<file path="config.mk">
export PLATFORM = asap7
export DESIGN_NAME = alu_sequencer
export DESIGN_NICKNAME = d
export VERILOG_FILES = /design/src/rtl/alu_sequencer.sv
export SDC_FILE = /design/constraint.sdc
export NUM_CORES = 1
export LEC_CHECK = 0
export BUFFER_PORTS_ARGS = -buffer_cell BUFx2_ASAP7_75t_R
export CORE_MARGIN = 1.2
export CORE_UTILIZATION = 57
export CORNER = BC
export DETAILED_ROUTE_END_ITERATION = 6
export PLACE_DENSITY = 0.87
export RECOVER_POWER = 50
export SYNTH_ARGS = -nofsm -noshare
export SYNTH_HDL_FRONTEND = slang
export SYNTH_SLANG_ARGS = --single-unit
</file>
<file path="constraint.sdc">
# times in ps, capacitances in fF
create_clock -name clk -period 535 [get_ports clk]
set_input_delay 107 -clock clk [delete_from_list [all_inputs] [get_ports clk]]
set_output_delay 107 -clock clk [all_outputs]
set_load 2 [all_outputs]
</file>
<file path="src/rtl/alu_sequencer.sv">
// Sequential initiator for the combinational ALU: registered operand drive, programmable settle, captured response.
// Optional sticky-flag accumulator enabled by defining ALU_SEQ_STICKY_FLAGS_EN.
//
// state  | meaning
// S_IDLE | ready for a request; ALU operands hold their last values
// S_WAIT | ALU driven, counting down the settle time before capture
// S_RESP | captured result presented, waiting for the consumer
module alu_sequencer #(
    parameter int WIDTH  = 8,
    parameter int SETTLE = 1
) (
    input  logic             clk,
    input  logic             rst_n,
    input  logic             req_valid,
    output logic             req_ready,
    input  logic [WIDTH-1:0] req_a,
    input  logic [WIDTH-1:0] req_b,
    input  logic [3:0]       req_sel,
    input  logic             req_chain,
    output logic [WIDTH-1:0] A,
    output logic [WIDTH-1:0] B,
    output logic [3:0]       ALU_Sel,
    input  logic [WIDTH-1:0] ALU_Out,
    input  logic             CARRY,
    input  logic             BORROW,
    input  logic             OVERFLOW,
    input  logic             ZERO,
    input  logic             NEGATIVE,
    output logic             rsp_valid,
    input  logic             rsp_ready,
    output logic [WIDTH-1:0] rsp_data,
    output logic [4:0]       rsp_flags,
    output logic             busy,
    output logic [15:0]      op_count
`ifdef ALU_SEQ_STICKY_FLAGS_EN
    ,
    input  logic             clr_sticky,
    output logic [4:0]       sticky_flags
`endif
);

    typedef enum logic [1:0] {
        S_IDLE,
        S_WAIT,
        S_RESP
    } state_t;

    localparam logic [3:0] CNT_LOAD = 4'(SETTLE - 1);

    state_t           state;
    state_t           state_nxt;
    logic [3:0]       cnt;
    logic [WIDTH-1:0] last_result;
    logic             accept;
    logic             capture;
    logic             handshake;
    logic [4:0]       flags_in;

    assign flags_in = {CARRY, BORROW, OVERFLOW, ZERO, NEGATIVE};

    always_ff @(posedge clk or negedge rst_n) begin
        if (!rst_n) begin
            state <= S_IDLE;
        end else begin
            state <= state_nxt;
        end
    end

    always_comb begin
        state_nxt = state;
        accept    = 1'b0;
        capture   = 1'b0;
        handshake = 1'b0;
        case (state)
            S_IDLE: begin
                if (req_valid) begin
                    accept    = 1'b1;
                    state_nxt = S_WAIT;
                end
            end
            S_WAIT: begin
                if (cnt == 4'd0) begin
                    capture   = 1'b1;
                    state_nxt = S_RESP;
                end
            end
            S_RESP: begin
                if (rsp_ready) begin
                    handshake = 1'b1;
                    state_nxt = S_IDLE;
                end
            end
            default: state_nxt = S_IDLE;
        endcase
    end

    // Handshake outputs are pure state decodes, so nothing from the ALU reaches them combinationally.
    assign req_ready = (state == S_IDLE);
    assign busy      = (state != S_IDLE);
    assign rsp_valid = (state == S_RESP);

    always_ff @(posedge clk or negedge rst_n) begin
        if (!rst_n) begin
            A           <= '0;
            B           <= '0;
            ALU_Sel     <= '0;
            cnt         <= '0;
            rsp_data    <= '0;
            rsp_flags   <= '0;
            last_result <= '0;
            op_count    <= '0;
        end else begin
            if (accept) begin
                A       <= req_chain ? last_result : req_a;
                B       <= req_b;
                ALU_Sel <= req_sel;
                cnt     <= CNT_LOAD;
            end else if ((state == S_WAIT) && (cnt != 4'd0)) begin
                cnt <= cnt - 4'd1;
            end
            if (capture) begin
                rsp_data    <= ALU_Out;
                rsp_flags   <= flags_in;
                last_result <= ALU_Out;
            end
            if (handshake) begin
                op_count <= op_count + 16'd1;
            end
        end
    end

`ifdef ALU_SEQ_STICKY_FLAGS_EN
    // A clear coinciding with a capture keeps only the freshly captured flags.
    always_ff @(posedge clk or negedge rst_n) begin
        if (!rst_n) begin
            sticky_flags <= '0;
        end else if (clr_sticky) begin
            sticky_flags <= capture ? flags_in : 5'd0;
        end else if (capture) begin
            sticky_flags <= sticky_flags | flags_in;
        end
    end
`endif

endmodule

</file>
## Word level (Yosys, flattened, before mapping)

Cells that the tools add are included.

- Register bits: 55
- Bits of input ports: 38
- Output and inout bits: 52
- Logic and storage cells: 35

- Add/sub/neg operators: 2
- Equality and inequality tests: 5
- Mux-type cells: 13
- Reductions and logical operators: 7

Operators with widths:

| kind | number |
|---|---|
| $add A16 B1 Y16 const B | 1 |
| $mux W4 | 2 |
| $mux W8 | 1 |
| $mux W1 | 6 |
| $mux W2 | 3 |
| $pmux W2 S3 | 1 |
| $logic_not A4 Y1 | 1 |
| $ne A2 B2 Y1 const B | 2 |
| $reduce_bool A2 Y1 | 2 |
| $reduce_bool A4 Y1 | 1 |
| $sub A4 B1 Y4 const B | 1 |
| $reduce_and A3 Y1 | 1 |
| $eq A2 B1 Y1 const B | 1 |
| $eq A2 B2 Y1 const B | 1 |
| $logic_not A2 Y1 | 1 |
| $ne A2 B1 Y1 const B | 1 |
| $logic_and A1 B1 Y1 | 1 |

## Depth between registers and ports, before layout

Gate-level depths: netlist of run 1.

- Depth after elaboration: 4
- Depth in mapped cells: 6

## Worst setup path before layout of run 1

OpenSTA, ideal clock, no wires.

- Kind: in2reg
- Start: in rsp_ready
- End: reg op_count[8]
- Setup time: 15.3 ps
- Arrival: 207.6 ps
- Slack: 312.1 ps
- Stages on the path: 5
- Cell sequence: INVx1 OR5x1 BUFx3 OR4x1 XNOR2x1

- Cells in the longest elaborated chain, start to end: 2

Ends and longest elaborated chain:

| element | line | RTL |
|---|---|---|
| start: declaration | 30 | `input logic rsp_ready,` |
| $mux W1 | 88 | `if (rsp_ready) begin` |
| $mux W1 | 74 | `case (state)` |
| end signal: assignment | 127 | `op_count <= op_count + 16'd1;` |
| end: declaration | 34 | `output logic [15:0] op_count` |

Every way passes these cells.
A chain may end at the register's enable or synchronous reset.

## Worst setup path after layout of run 1

- Start: reg state[1]
- End: out rsp_valid

- Cells in the longest elaborated chain, start to end: 1

Ends and longest elaborated chain:

| element | line | RTL |
|---|---|---|
| start: declaration | 50 | `state_t state;` |
| start signal: assignment | 65 | `state <= state_nxt;` |
| $eq A2 B2 Y1 | 100 | `assign rsp_valid = (state == S_RESP);` |
| end: declaration | 29 | `output logic rsp_valid,` |

Every way passes these cells.

==> impl_metrics.sql, run 1 <==
INSERT INTO impl_metrics (metric_group, metric, value, unit) VALUES
('worst_setup_path', 'cp_data_required_time', '428', 'ps'),
('logic_synthesis', 'netlist_top_cells_area', 'DFFASRHQNx1, INVx1, OA21x2, NAND2x1, AO21x1', ''),
('cells_and_area', 'layout_common_cells', 'BUFx2, DFFASRHQNx1, TIEHIx1, INVx1, NAND2x1', ''),
('timing', 'finalHoldWorstSlack', '41.7', 'ps'),
('routing', 'detailedRoute.firstPassIterationCount', '2', ''),
('power', 'total_power', '0.674', 'mW'),
('routing', 'route.m4.wl', '93', 'um'),
('cts', 'cts_max_level', '2', ''),
('timing', 'worst-slew-pin-transition', '199', 'ps'),
('power', 'static-leakage-power', '22.9', 'nW'),
('global_routing', 'grt_pass1_wl', '1170', 'um'),
('cts', 'clkSlewWorstSetupHoldPaths', '32', 'ps'),
('logic_synthesis', 'yosys.cell_types.count', '25', ''),
('timing', 'period_minus_slack', '274', 'ps'),
('cells_and_area', 'fin_area', '48.9', 'sq um'),
('cts', 'clockRootBuffer', 'BUFx2', ''),
('worst_setup_path', 'worst_ep_arrival', '167', 'ps'),
('timing', 'final_hold_viol_count', '0', ''),
('logic_synthesis', 'synthCells', '264', ''),
('placed_design', 'place_ws', '269', 'ps'),
('cts', 'number_of_buffers_on_the_longest_clock_path', '2', ''),
('worst_setup_path', 'timing.critical_path.from', 'state[1]', ''),
('cts', 'cts_buffers', '5', ''),
('timing', 'timing.clock.skew', '4.90', 'ps'),
('cells_and_area', 'drive_gt1_share', '36.9', '%'),
('global_routing', 'first_global_vias', '2597', ''),
('power', 'power_density_relative_to_cell_area', '13800', 'nW/um^2'),
('worst_setup_path', 'critical-path-top-delay-family', 'flip-flops', ''),
('logic_synthesis', 'area_share_of_the_leading_cell_type_in_the_synthesized_netlist', '54.2', '%'),
('logic_synthesis', 'post_synthesis_sequential_area_ratio', '54.2', '%'),
('global_routing', 'grt_overflow', '0', ''),
('placed_design', 'place.port_buffers', '89', ''),
('worst_setup_path', 'cpPeakStageDelay', '61', 'ps'),
('logic_synthesis', 'synth-seq-cells', '55', ''),
('worst_setup_path', 'reg2reg_from', 'state[1]', ''),
('cells_and_area', 'antennaDiodeCount', '0', ''),
('worst_setup_path', 'timing.critical_path.cells', 'INVx1 > AND2x2 > BUFx2', ''),
('status', 'run_status', 'completed', ''),
('flow_run', 'drv_cap', '0', ''),
('floorplanning', 'core.rowCount', '29', ''),
('cells_and_area', 'post_layout_nonfiller_instances', '462', ''),
('placed_design', 'placed_cell_area', '48.2', 'sq um'),
('placed_design', 'routabilityCongestion', '0.522', ''),
('timing', 'rsz0062_at_grt', 'false', ''),
('logic_synthesis', 'synth_top_area_cell', 'DFFASRHQNx1', ''),
('cells_and_area', 'layout.cells.most_common', 'BUFx2', ''),
('floorplanning', 'floorplan.die_area', '113', 'sq um'),
('routing', 'route.layer.m2.wl', '228', 'um'),
('worst_setup_path', 'crit_path_top_delay_cell', 'DFFASRHQNx1', ''),
('cts', 'worst_skew_pair.late_latency', '43', 'ps'),
('worst_setup_path', 'critPathCaptureType', 'output port', ''),
('worst_setup_path', 'worst-r2r-cell-count', '4', ''),
('timing', 'setup_slack', '261', 'ps'),
('floorplanning', 'ioPinCount', '90', ''),
('timing', 'report.final.slew_viol_count', '0', ''),
('floorplanning', 'die-height', '10.6', 'um'),
('logic_synthesis', 'yosys_most_used_dff', 'DFFASRHQNx1', ''),
('power', 'worst_ir_drop_vdd', '2.41', 'mV'),
('worst_setup_path', 'critical_path.max_fanout', '7', ''),
('min_path', 'min_delay_path_depth', '2', ''),
('cts', 'postcts_setup_bufs', '0', ''),
('global_routing', 'grt_start_max_net_pins', '56', ''),
('timing', 'clock.fmax', '3640', 'MHz'),
('cts', 'cts_repair_resize_count', '0', ''),
('cells_and_area', 'area_growth', '27.2', '%'),
('min_path', 'hold_path_startpoint', 'op_count[15]', ''),
('cts', 'cts.sink_count', '55', ''),
('floorplanning', 'area_inside_the_core_boundary', '63.8', 'sq um'),
('cells_and_area', 'num-nets-final', '441', ''),
('routing', 'm3RoutedLength', '337', 'um'),
('timing', 'fin_crit_sh', '51.3', '%');
==> sequential cells by signal (all words and copies together), names as in the netlist <==
signal     flops
state          2
ALU_Sel        4
rsp_data       8
A              8
cnt            4
B              8
op_count      16
rsp_flags      5
==> metal layers <==
layer  vias up  part of all wire, %  track usage (%)
M1        1023                    -                -
M2        1434                   32             16.2
M3         189                   47             14.9
M4          57                   13             4.01
M5           0                  8.1             4.19
M6           0                    0                0
M7           -                    0                0
==> synth_stat cells (3+ instances only) <==
master / number
DFFASRHQNx1: 55
INVx1: 55
NAND2x1: 24
AO21x1: 21
OA21x2: 21
AND2x2: 19
XNOR2x1: 9
NOR2x1: 8
BUFx2: 7
OR4x1: 6
OR2x2: 5
OR3x1: 5
OR5x1: 5
BUFx3: 4
XNOR2x2: 4
AND3x1: 3
OAI21x1: 3
==> where the power goes <==
part           switching, mW  internal [mW]  total, mW
Clock                 0.0464         0.0320     0.0784
Sequential            0.0452          0.237      0.282
Combinational          0.154          0.159      0.313
==> worst max-delay path by stage <==
stage          cells after the start  slack, ps          end
2_1_floorplan                      5        312  op_count[8]
4_1_cts                            3        261    rsp_valid
3_3_place_gp                       4        270         B[6]
3_5_place_dp                       4        269         B[5]
5_1_grt                            3        252    rsp_valid
6_report                           3        261    rsp_valid
==> kinds of logic after synthesis <==
logic type / Yosys count / synth area share (%)
DFF: 55 / 54.2
and+or+nand+nor: 79 / 18.8
other: 1 / 0.114
xor gates and xnor gates: 14 / 6.17
buffers and inverters: 67 / 8.64
AOI/OAI and AO/OA: 48 / 12.2
==> worst reg2reg max path, stage delays in order (launching register included) <==
cell	delay [ps]
DFFASRHQNx1	61
INVx1	25
OR5x1	93
NAND2x1	36
OA21x2	19
==> layout make-up <==
class,count,area [sq um],share of cell area [%]
inverters,56,2.46,5.03
flip-flops and latches,55,20.8,42.6
multi-input cells,141,14.3,29.1
tie cells,55,2.41,4.92
clock buffers,8,0.787,1.61
well taps,58,1.69,3.46
repair buffers,89,6.49,13.3
No activity file was read; power rests on OpenSTA's default activity.
==> run 2: changes to the inputs <==
--- a/config.mk
+++ b/config.mk
@@ -7,10 +7,10 @@
 export LEC_CHECK = 0
 export BUFFER_PORTS_ARGS = -buffer_cell BUFx2_ASAP7_75t_R
 export CORE_MARGIN = 1.2
-export CORE_UTILIZATION = 57
+export CORE_UTILIZATION = 47
 export CORNER = BC
 export DETAILED_ROUTE_END_ITERATION = 6
-export PLACE_DENSITY = 0.87
+export PLACE_DENSITY = 0.77
 export RECOVER_POWER = 50
 export SYNTH_ARGS = -nofsm -noshare
 export SYNTH_HDL_FRONTEND = slang
==> constraint.sdc (replaced) <==
# times in ps, capacitances in fF
create_clock -name clk -period 230 [get_ports clk]
set_input_delay 46 -clock clk [delete_from_list [all_inputs] [get_ports clk]]
set_output_delay 46 -clock clk [all_outputs]
set_load 2 [all_outputs]
==> run 2 against run 1 <==
Against the previous run: non-clock buffer count up 4; global-route usage down 1.2 points; core utilization down 13 points; routed wire length up 0.97%; hold slack worse by 37 ps; setup slack worse by 240 ps; sequential power up 130%; via count down 1.9%; combinational power up 140%; critical path depth up 1; register-to-register slack worse by 270 ps; critical endpoint is now op_count[13].
==> impl_metrics.sql, run 2 (synthesis gave the netlist of run 1 again) <==
INSERT INTO impl_metrics (metric_group, metric, value, unit) VALUES
('power', 'static-leakage-power', '23.3', 'nW'),
('timing', 'report.final.slew_viol_count', '0', ''),
('power', 'total_power', '1.57', 'mW'),
('cts', 'worst_skew_pair.late_latency', '44', 'ps'),
('placed_design', 'routabilityCongestion', '0.568', ''),
('cells_and_area', 'final_util', '63.8', '%'),
('worst_setup_path', 'critical_path.max_fanout', '11', ''),
('routing', 'ant_nets', '0', ''),
('floorplanning', 'ioPinCount', '90', ''),
('placed_design', 'place.port_buffers', '89', ''),
('cts', 'number_of_buffers_on_the_longest_clock_path', '2', ''),
('routing', 'detailedRoute.firstPassIterationCount', '4', ''),
('cts', 'clkSlewWorstSetupHoldPaths', '37', 'ps'),
('placed_design', 'place_inst', '464', ''),
('global_routing', 'grt_overflow', '0', ''),
('cells_and_area', 'layout_common_cells', 'BUFx2, INVx1, DFFASRHQNx1, TIEHIx1, NAND2x1', ''),
('cts', 'cts_buffers', '5', ''),
('cts', 'cts_max_level', '2', ''),
('worst_setup_path', 'path_buf_inv', '1', ''),
('global_routing', 'grt_start_max_net_pins', '33', ''),
('timing', 'maxSlewHeadroom', '68.3', '%'),
('cts', 'postcts_setup_bufs', '0', ''),
('floorplanning', 'die-height', '11.4', 'um'),
('worst_setup_path', 'cp_data_required_time', '263', 'ps'),
('global_routing', 'gr-usage-all-layers', '6.77', '%'),
('routing', 'wl_per_cell', '1.54', 'um'),
('timing', 'period_minus_slack', '206', 'ps'),
('power', 'power_switching_share', '37.2', '%'),
('placed_design', 'placed_cell_area', '48.8', 'sq um'),
('worst_setup_path', 'critPathKind', 'flop to flop', ''),
('routing', 'routed_wirelength', '726', 'um'),
('worst_setup_path', 'critPathCaptureType', 'flop', ''),
('power', 'power_density_relative_to_cell_area', '31700', 'nW/um^2'),
('routing', 'vias_per_cell', '5.62', ''),
('min_path', 'hp-class', 'primary input to async pin', ''),
('cells_and_area', 'flip_flop_count_of_the_largest_register_after_layout', '16', ''),
('cells_and_area', 'layout.cells.most_common', 'BUFx2', ''),
('worst_setup_path', 'cpPeakStageDelay', '65', 'ps'),
('global_routing', 'first_global_vias', '2582', ''),
('worst_setup_path', 'critical-path-top-delay-family', 'simple AND/OR/NAND/NOR gates', ''),
('worst_setup_path', 'crit_cells', '4', ''),
('worst_setup_path', 'crit_path_top_delay_cell', 'DFFASRHQNx1', ''),
('worst_setup_path', 'worst_ep_arrival', '239', 'ps'),
('timing', 'rsz0062_at_grt', 'false', ''),
('cells_and_area', 'drive_gt1_share', '37.5', '%'),
('floorplanning', 'chipWidth', '11.4', 'um'),
('floorplanning', 'area_inside_the_core_boundary', '77.4', 'sq um'),
('routing', 'detailroute.via_count', '2651', ''),
('routing', 'drt_drc_violations_left', '0', ''),
('cells_and_area', 'fin_area', '49.4', 'sq um'),
('worst_setup_path', 'timing.critical_path.cells', 'INVx1 > OR5x1 > OR5x1 > XNOR2x1', ''),
('timing', 'timing.clock.skew', '4.92', 'ps'),
('worst_setup_path', 'worst_setup_path_start_kind', 'flop', ''),
('cells_and_area', 'antennaDiodeCount', '0', ''),
('flow_run', 'drv_cap', '0', ''),
('cts', 'cts_repair_resize_count', '0', ''),
('floorplanning', 'floorplan.initialDensity', '49.7', '%'),
('power', 'share_clk_of_total_power', '11.2', '%'),
('floorplanning', 'core.rowCount', '32', ''),
('global_routing', 'grt_pass1_wl', '1180', 'um'),
('cells_and_area', 'top_reg_by_flops', 'op_count', ''),
('cts', 'clockRootBuffer', 'BUFx2', ''),
('power', 'fraction_of_power_consumed_by_combinational_cells', '47.3', '%'),
('timing', 'finalHoldWorstSlack', '5.01', 'ps'),
('power', 'total_switching_power', '0.583', 'mW'),
('timing', 'setup_total_negative_slack', '0', 'ps'),
('power', 'power.share.sequential', '41.5', '%'),
('placed_design', 'place_ws', '35.2', 'ps'),
('cts', 'clock_tree_from_tritoncts', 'built', ''),
('cts', 'cts_hold_fix_bufs', '0', ''),
('timing', 'clock.fmax', '4860', 'MHz'),
('timing', 'fin_crit_sh', '89.5', '%'),
('routing', 'initialDrtViolationCount', '47', ''),
('timing', 'setup_slack', '24.1', 'ps'),
('cells_and_area', 'num-nets-final', '445', ''),
('cts', 'cts.sink_count', '55', ''),
('power', 'worst_ir_drop_vdd', '5.62', 'mV'),
('placed_design', 'dp_hpwl', '579', 'um'),
('worst_setup_path', 'critical_path.most_common_cell', 'OR5x1', ''),
('timing', 'final_hold_viol_count', '0', ''),
('worst_setup_path', 'worst-r2r-cell-count', '4', ''),
('timing', 'setup_violation_total_in_the_final_timing_report', '0', ''),
('timing', 'worst-slew-pin-transition', '101', 'ps'),
('power', 'p_int', '0.984', 'mW'),
('cells_and_area', 'post_layout_nonfiller_instances', '472', ''),
('cells_and_area', 'area_growth', '28.4', '%'),
('status', 'run_status', 'completed', ''),
('floorplanning', 'floorplan.die_area', '131', 'sq um');
[run 2: power groups by stage]
stage	sequential, mW	combinational [mW]	clock (mW)
final	0.650	0.742	0.176
after CTS	0.651	0.752	0.178
after global routing	0.660	0.781	0.187
after detailed placement	0.661	0.749	0
after floorplan	0.647	0.529	0
after global placement	0.659	0.743	0
[run 2: per-layer routing]
layer / track usage [%] / up-vias / wire (um)
M7: 0 / - / 0
M6: 0 / 0 / 0
M5: 3.06 / 0 / 49
M4: 3.20 / 55 / 75
M3: 13.2 / 151 / 346
M2: 13.8 / 1411 / 254
M1: - / 1034 / -
[run 2: path summary, 6_finish.rpt]
| check | startpoint | endpoint | slack, ps |
|---|---|---|---|
| worst max-delay path | state[0] | op_count[13] | 24 |
| worst min-delay path | rst_n | op_count[7] | 5 |
| worst max register to register | state[0] | op_count[13] | 24 |
| worst min register to register | op_count[15] | op_count[15] | 42 |
| max in group asynchronous | rst_n | cnt[3] | 134 |
| min in group clk | CARRY | rsp_flags[4] | 12 |
[run 2: cell type report]
| cell class | instances | area, sq um |
|---|---|---|
| tie cells | 55 | 2.41 |
| multi-input cells | 141 | 14.3 |
| fillers | 427 | 28.0 |
| inverters | 56 | 2.45 |
| clock buffers | 6 | 0.539 |
| clock inverters | 2 | 0.190 |
| flip-flops and latches | 55 | 20.8 |
| well taps | 64 | 1.87 |
| repair buffers | 93 | 6.87 |
==> run 3: changes to the inputs <==
--- a/config.mk
+++ b/config.mk
@@ -5,12 +5,14 @@
 export SDC_FILE = /design/constraint.sdc
 export NUM_CORES = 1
 export LEC_CHECK = 0
+export ABC_AREA = 1
 export BUFFER_PORTS_ARGS = -buffer_cell BUFx2_ASAP7_75t_R
 export CORE_MARGIN = 1.2
-export CORE_UTILIZATION = 47
+export CORE_UTILIZATION = 48
 export CORNER = BC
+export CTS_CLUSTER_DIAMETER = 30
 export DETAILED_ROUTE_END_ITERATION = 6
-export PLACE_DENSITY = 0.77
+export PLACE_DENSITY = 0.78
 export RECOVER_POWER = 50
 export SYNTH_ARGS = -nofsm -noshare
 export SYNTH_HDL_FRONTEND = slang
==> run 3 against run 2 <==
Against the previous run: first-iteration DRC count up 74%; register-to-register slack got worse by 3 ps; critical path depth increased by 1; via count increased by 9.3%; largest power group unchanged; highest routed layer unchanged.
==> impl_metrics.sql, run 3 <==
INSERT INTO impl_metrics (metric_group, metric, value, unit) VALUES
('power', 'worst_ir_drop_vdd', '7.56', 'mV'),
('floorplanning', 'core.rowCount', '34', ''),
('timing', 'setup_slack', '21.3', 'ps'),
('timing', 'period_minus_slack', '209', 'ps'),
('routing', 'detailroute.via_count', '2898', ''),
('cts', 'clock_tree_from_tritoncts', 'built', ''),
('logic_synthesis', 'area_share_of_the_leading_cell_type_in_the_synthesized_netlist', '49.6', '%'),
('cells_and_area', 'layout.cells.most_common', 'BUFx2', ''),
('min_path', 'hp-class', 'primary input to flop', ''),
('min_path', 'hold-path-endpoint', 'rsp_data[0]', ''),
('global_routing', 'grt_pass1_wl', '1260', 'um'),
('routing', 'wl_per_cell', '1.54', 'um'),
('routing', 'initialDrtViolationCount', '82', ''),
('placed_design', 'dp_hpwl', '605', 'um'),
('placed_design', 'routabilityCongestion', '0.526', ''),
('global_routing', 'first_global_vias', '2795', ''),
('power', 'power_switching_share', '40.1', '%'),
('cells_and_area', 'area_growth', '25.0', '%'),
('timing', 'timing.clock.skew', '4.36', 'ps'),
('floorplanning', 'area_inside_the_core_boundary', '85.3', 'sq um'),
('logic_synthesis', 'ys_async_sr_fraction', '100', '%'),
('cells_and_area', 'top_reg_by_flops', 'op_count', ''),
('global_routing', 'gr-usage-all-layers', '6.90', '%'),
('worst_setup_path', 'crit_path_top_delay_cell', 'DFFASRHQNx1', ''),
('timing', 'report.final.slew_viol_count', '0', ''),
('cts', 'worst_skew_pair.late_latency', '43', 'ps'),
('timing', 'maxSlewHeadroom', '40.4', '%'),
('min_path', 'hold_path_startpoint', 'ALU_Out[0]', ''),
('power', 'power_density_relative_to_cell_area', '30500', 'nW/um^2'),
('worst_setup_path', 'cpPeakStageDelay', '64', 'ps'),
('power', 'fraction_of_power_consumed_by_combinational_cells', '48.8', '%'),
('cells_and_area', 'fin_area', '52.6', 'sq um'),
('worst_setup_path', 'reg2reg_from', 'state[0]', ''),
('worst_setup_path', 'path_buf_inv', '0', ''),
('floorplanning', 'floorplan.initialDensity', '49.3', '%'),
('global_routing', 'grt_overflow', '0', ''),
('worst_setup_path', 'register_to_register_setup_slack', '21', 'ps'),
('cts', 'cts_hold_fix_bufs', '0', ''),
('status', 'run_status', 'completed', ''),
('power', 'p_int', '0.962', 'mW'),
('flow_run', 'drv_cap', '0', ''),
('placed_design', 'place_ws', '44.4', 'ps'),
('cells_and_area', 'drive_gt1_share', '29.6', '%'),
('routing', 'ant_nets', '0', ''),
('routing', 'routed_wirelength', '768', 'um'),
('power', 'total_switching_power', '0.643', 'mW'),
('cells_and_area', 'flip_flop_count_of_the_largest_register_after_layout', '16', ''),
('power', 'static-leakage-power', '23.4', 'nW'),
('floorplanning', 'chipWidth', '11.8', 'um'),
('routing', 'vias_per_cell', '5.80', ''),
('power', 'power.share.sequential', '40.1', '%'),
('logic_synthesis', 'yosysWarnings', '1', ''),
('cts', 'cts_buffers', '5', ''),
('worst_setup_path', 'critical_path.max_fanout', '6', ''),
('cts', 'cts.sink_count', '55', ''),
('cts', 'clkSlewWorstSetupHoldPaths', '35', 'ps'),
('timing', 'fin_crit_sh', '90.7', '%'),
('worst_setup_path', 'worst_ep_arrival', '240', 'ps'),
('worst_setup_path', 'critical_path.most_common_cell', 'NOR2x1', ''),
('logic_synthesis', 'yosys.cell_types.count', '27', ''),
('timing', 'final_hold_viol_count', '0', ''),
('placed_design', 'placed_cell_area', '52.1', 'sq um'),
('routing', 'drt_drc_violations_left', '0', ''),
('worst_setup_path', 'critPathKind', 'flop to flop', ''),
('worst_setup_path', 'critPathCaptureType', 'flop', ''),
('timing', 'clock.fmax', '4790', 'MHz'),
('floorplanning', 'die-height', '11.8', 'um'),
('floorplanning', 'ioPinCount', '90', ''),
('floorplanning', 'floorplan.die_area', '138', 'sq um'),
('min_path', 'min_delay_path_depth', '2', ''),
('cts', 'cts_repair_resize_count', '0', ''),
('global_routing', 'grt_start_max_net_pins', '56', ''),
('logic_synthesis', 'synth_top_area_cell', 'DFFASRHQNx1', ''),
('worst_setup_path', 'timing.critical_path.cells', 'NAND3x1 > NOR2x1 > NAND2x2 > NOR2x1 > XOR2x2', ''),
('worst_setup_path', 'critical-path-top-delay-family', 'simple AND/OR/NAND/NOR gates', ''),
('cells_and_area', 'antennaDiodeCount', '0', ''),
('timing', 'rsz0062_at_grt', 'false', ''),
('worst_setup_path', 'worst-r2r-cell-count', '5', ''),
('timing', 'setup_violation_total_in_the_final_timing_report', '0', ''),
('logic_synthesis', 'synth.most_common_cell', 'INVx1', ''),
('cells_and_area', 'post_layout_nonfiller_instances', '500', ''),
('cts', 'number_of_buffers_on_the_longest_clock_path', '2', ''),
('cells_and_area', 'num-nets-final', '469', ''),
('routing', 'detailedRoute.firstPassIterationCount', '2', ''),
('logic_synthesis', 'netlist_top_cells_area', 'DFFASRHQNx1, NOR2x1, AO21x1, INVx1, XOR2x2', ''),
('placed_design', 'place.port_buffers', '89', ''),
('logic_synthesis', 'post_synthesis_sequential_area_ratio', '49.6', '%'),
('power', 'share_clk_of_total_power', '11.1', '%'),
('logic_synthesis', 'synthCells', '290', ''),
('logic_synthesis', 'synth-seq-cells', '55', ''),
('logic_synthesis', 'avgSynthCellArea', '0.145', 'sq um'),
('worst_setup_path', 'cp_data_required_time', '261', 'ps'),
('cells_and_area', 'layout_common_cells', 'BUFx2, INVx1, DFFASRHQNx1, TIEHIx1, NOR2x1', ''),
('logic_synthesis', 'yosys_most_used_dff', 'DFFASRHQNx1', ''),
('cts', 'clockRootBuffer', 'BUFx2', ''),
('logic_synthesis', 'synth_common_cells', 'INVx1, DFFASRHQNx1, NOR2x1', ''),
('cts', 'postcts_setup_bufs', '0', ''),
('worst_setup_path', 'worst_setup_path_start_kind', 'flop', ''),
('timing', 'worst-slew-pin-transition', '191', 'ps'),
('placed_design', 'place_inst', '492', ''),
('timing', 'setup_total_negative_slack', '0', 'ps'),
('worst_setup_path', 'worst_r2r_dst', 'op_count[10]', ''),
('cts', 'cts_max_level', '2', ''),
('logic_synthesis', 'netlist_area', '42.1', 'sq um');
[run 3: changes by cell type in the layout (fill, tap and decap cells not counted), moves of 5 or more]
cell / before / now
OR4x1: 6 / 0
NOR2x1: 8 / 45
AOI211x1: 0 / 8
OR2x2: 5 / 0
XOR2x2: 1 / 11
AND2x2: 19 / 2
AND3x1: 3 / 16
XNOR2x1: 9 / 0
AO21x1: 21 / 35
OR5x1: 5 / 0
OA21x2: 21 / 4
NAND2x1: 24 / 19
[run 3: cell type report]
cell class / instances / area (sq um)
multi-input cells: 164 / 17.2
flip-flops and latches: 55 / 20.8
well taps: 68 / 1.98
inverters: 58 / 2.67
repair buffers: 92 / 6.74
fillers: 492 / 32.7
clock buffers: 8 / 0.744
tie cells: 55 / 2.41
[run 3: cell families (layout without fill, tap and decap cells)]
logic type,after synthesis,after routing,share of synthesized area (%)
DFF,55,55,49.6
AOI/OAI and AO/OA,54,54,13.5
xor gates and xnor gates,11,11,4.19
buffers and inverters,70,158,8.91
other,1,55,0.104
and+or+nand+nor,99,99,23.7
[run 3: metal layers]
layer / routed length, um / GRT usage [%] / part of all wire, %
M2: 283 / 14.8 / 37
M3: 359 / 13.8 / 47
M4: 82 / 3.05 / 11
M5: 43 / 2.28 / 5.6
M6: 0 / 0 / 0
M7: 0 / 0 / 0
[run 3: worst max-delay path by stage]
stage / startpoint / cells past startpoint / slack [ps] / to
3_3_place_gp: state[0] / 5 / 47 / op_count[10]
5_1_grt: state[0] / 5 / 12 / op_count[12]
4_1_cts: state[0] / 3 / 19 / busy
3_5_place_dp: state[0] / 5 / 44 / op_count[10]
6_report: state[0] / 5 / 21 / op_count[10]
2_1_floorplan: state[0] / 5 / 54 / op_count[10]
[run 3: per-stage QoR]
stage | power [mW] | hold slack, ps | utilization [%]
finish | 1.60 | 11.4 | 61.6
global route | 1.67 | 8.05 | 61.6
CTS | 1.62 | 10.7 | 62.0
detailed placement | 1.45 | 44.4 | 61.1
global placement | 1.44 | 43.6 | 61.1
floorplan | 1.25 | 29.1 | -
[run 3: worst reg2reg max path: cells and delay by family, from the launching register on]
family / cells / stage delay [ps]
simple gates: 4 / 111
flops: 1 / 64
xor+xnor: 1 / 25
[run 3: power groups by stage]
| stage | registers, mW | clock network, mW | logic (mW) |
|---|---|---|---|
| CTS | 0.646 | 0.181 | 0.797 |
| floorplan | 0.635 | 0 | 0.614 |
| finish | 0.644 | 0.178 | 0.783 |
| detailed placement | 0.657 | 0 | 0.794 |
| global route | 0.655 | 0.191 | 0.826 |
| global placement | 0.653 | 0 | 0.786 |
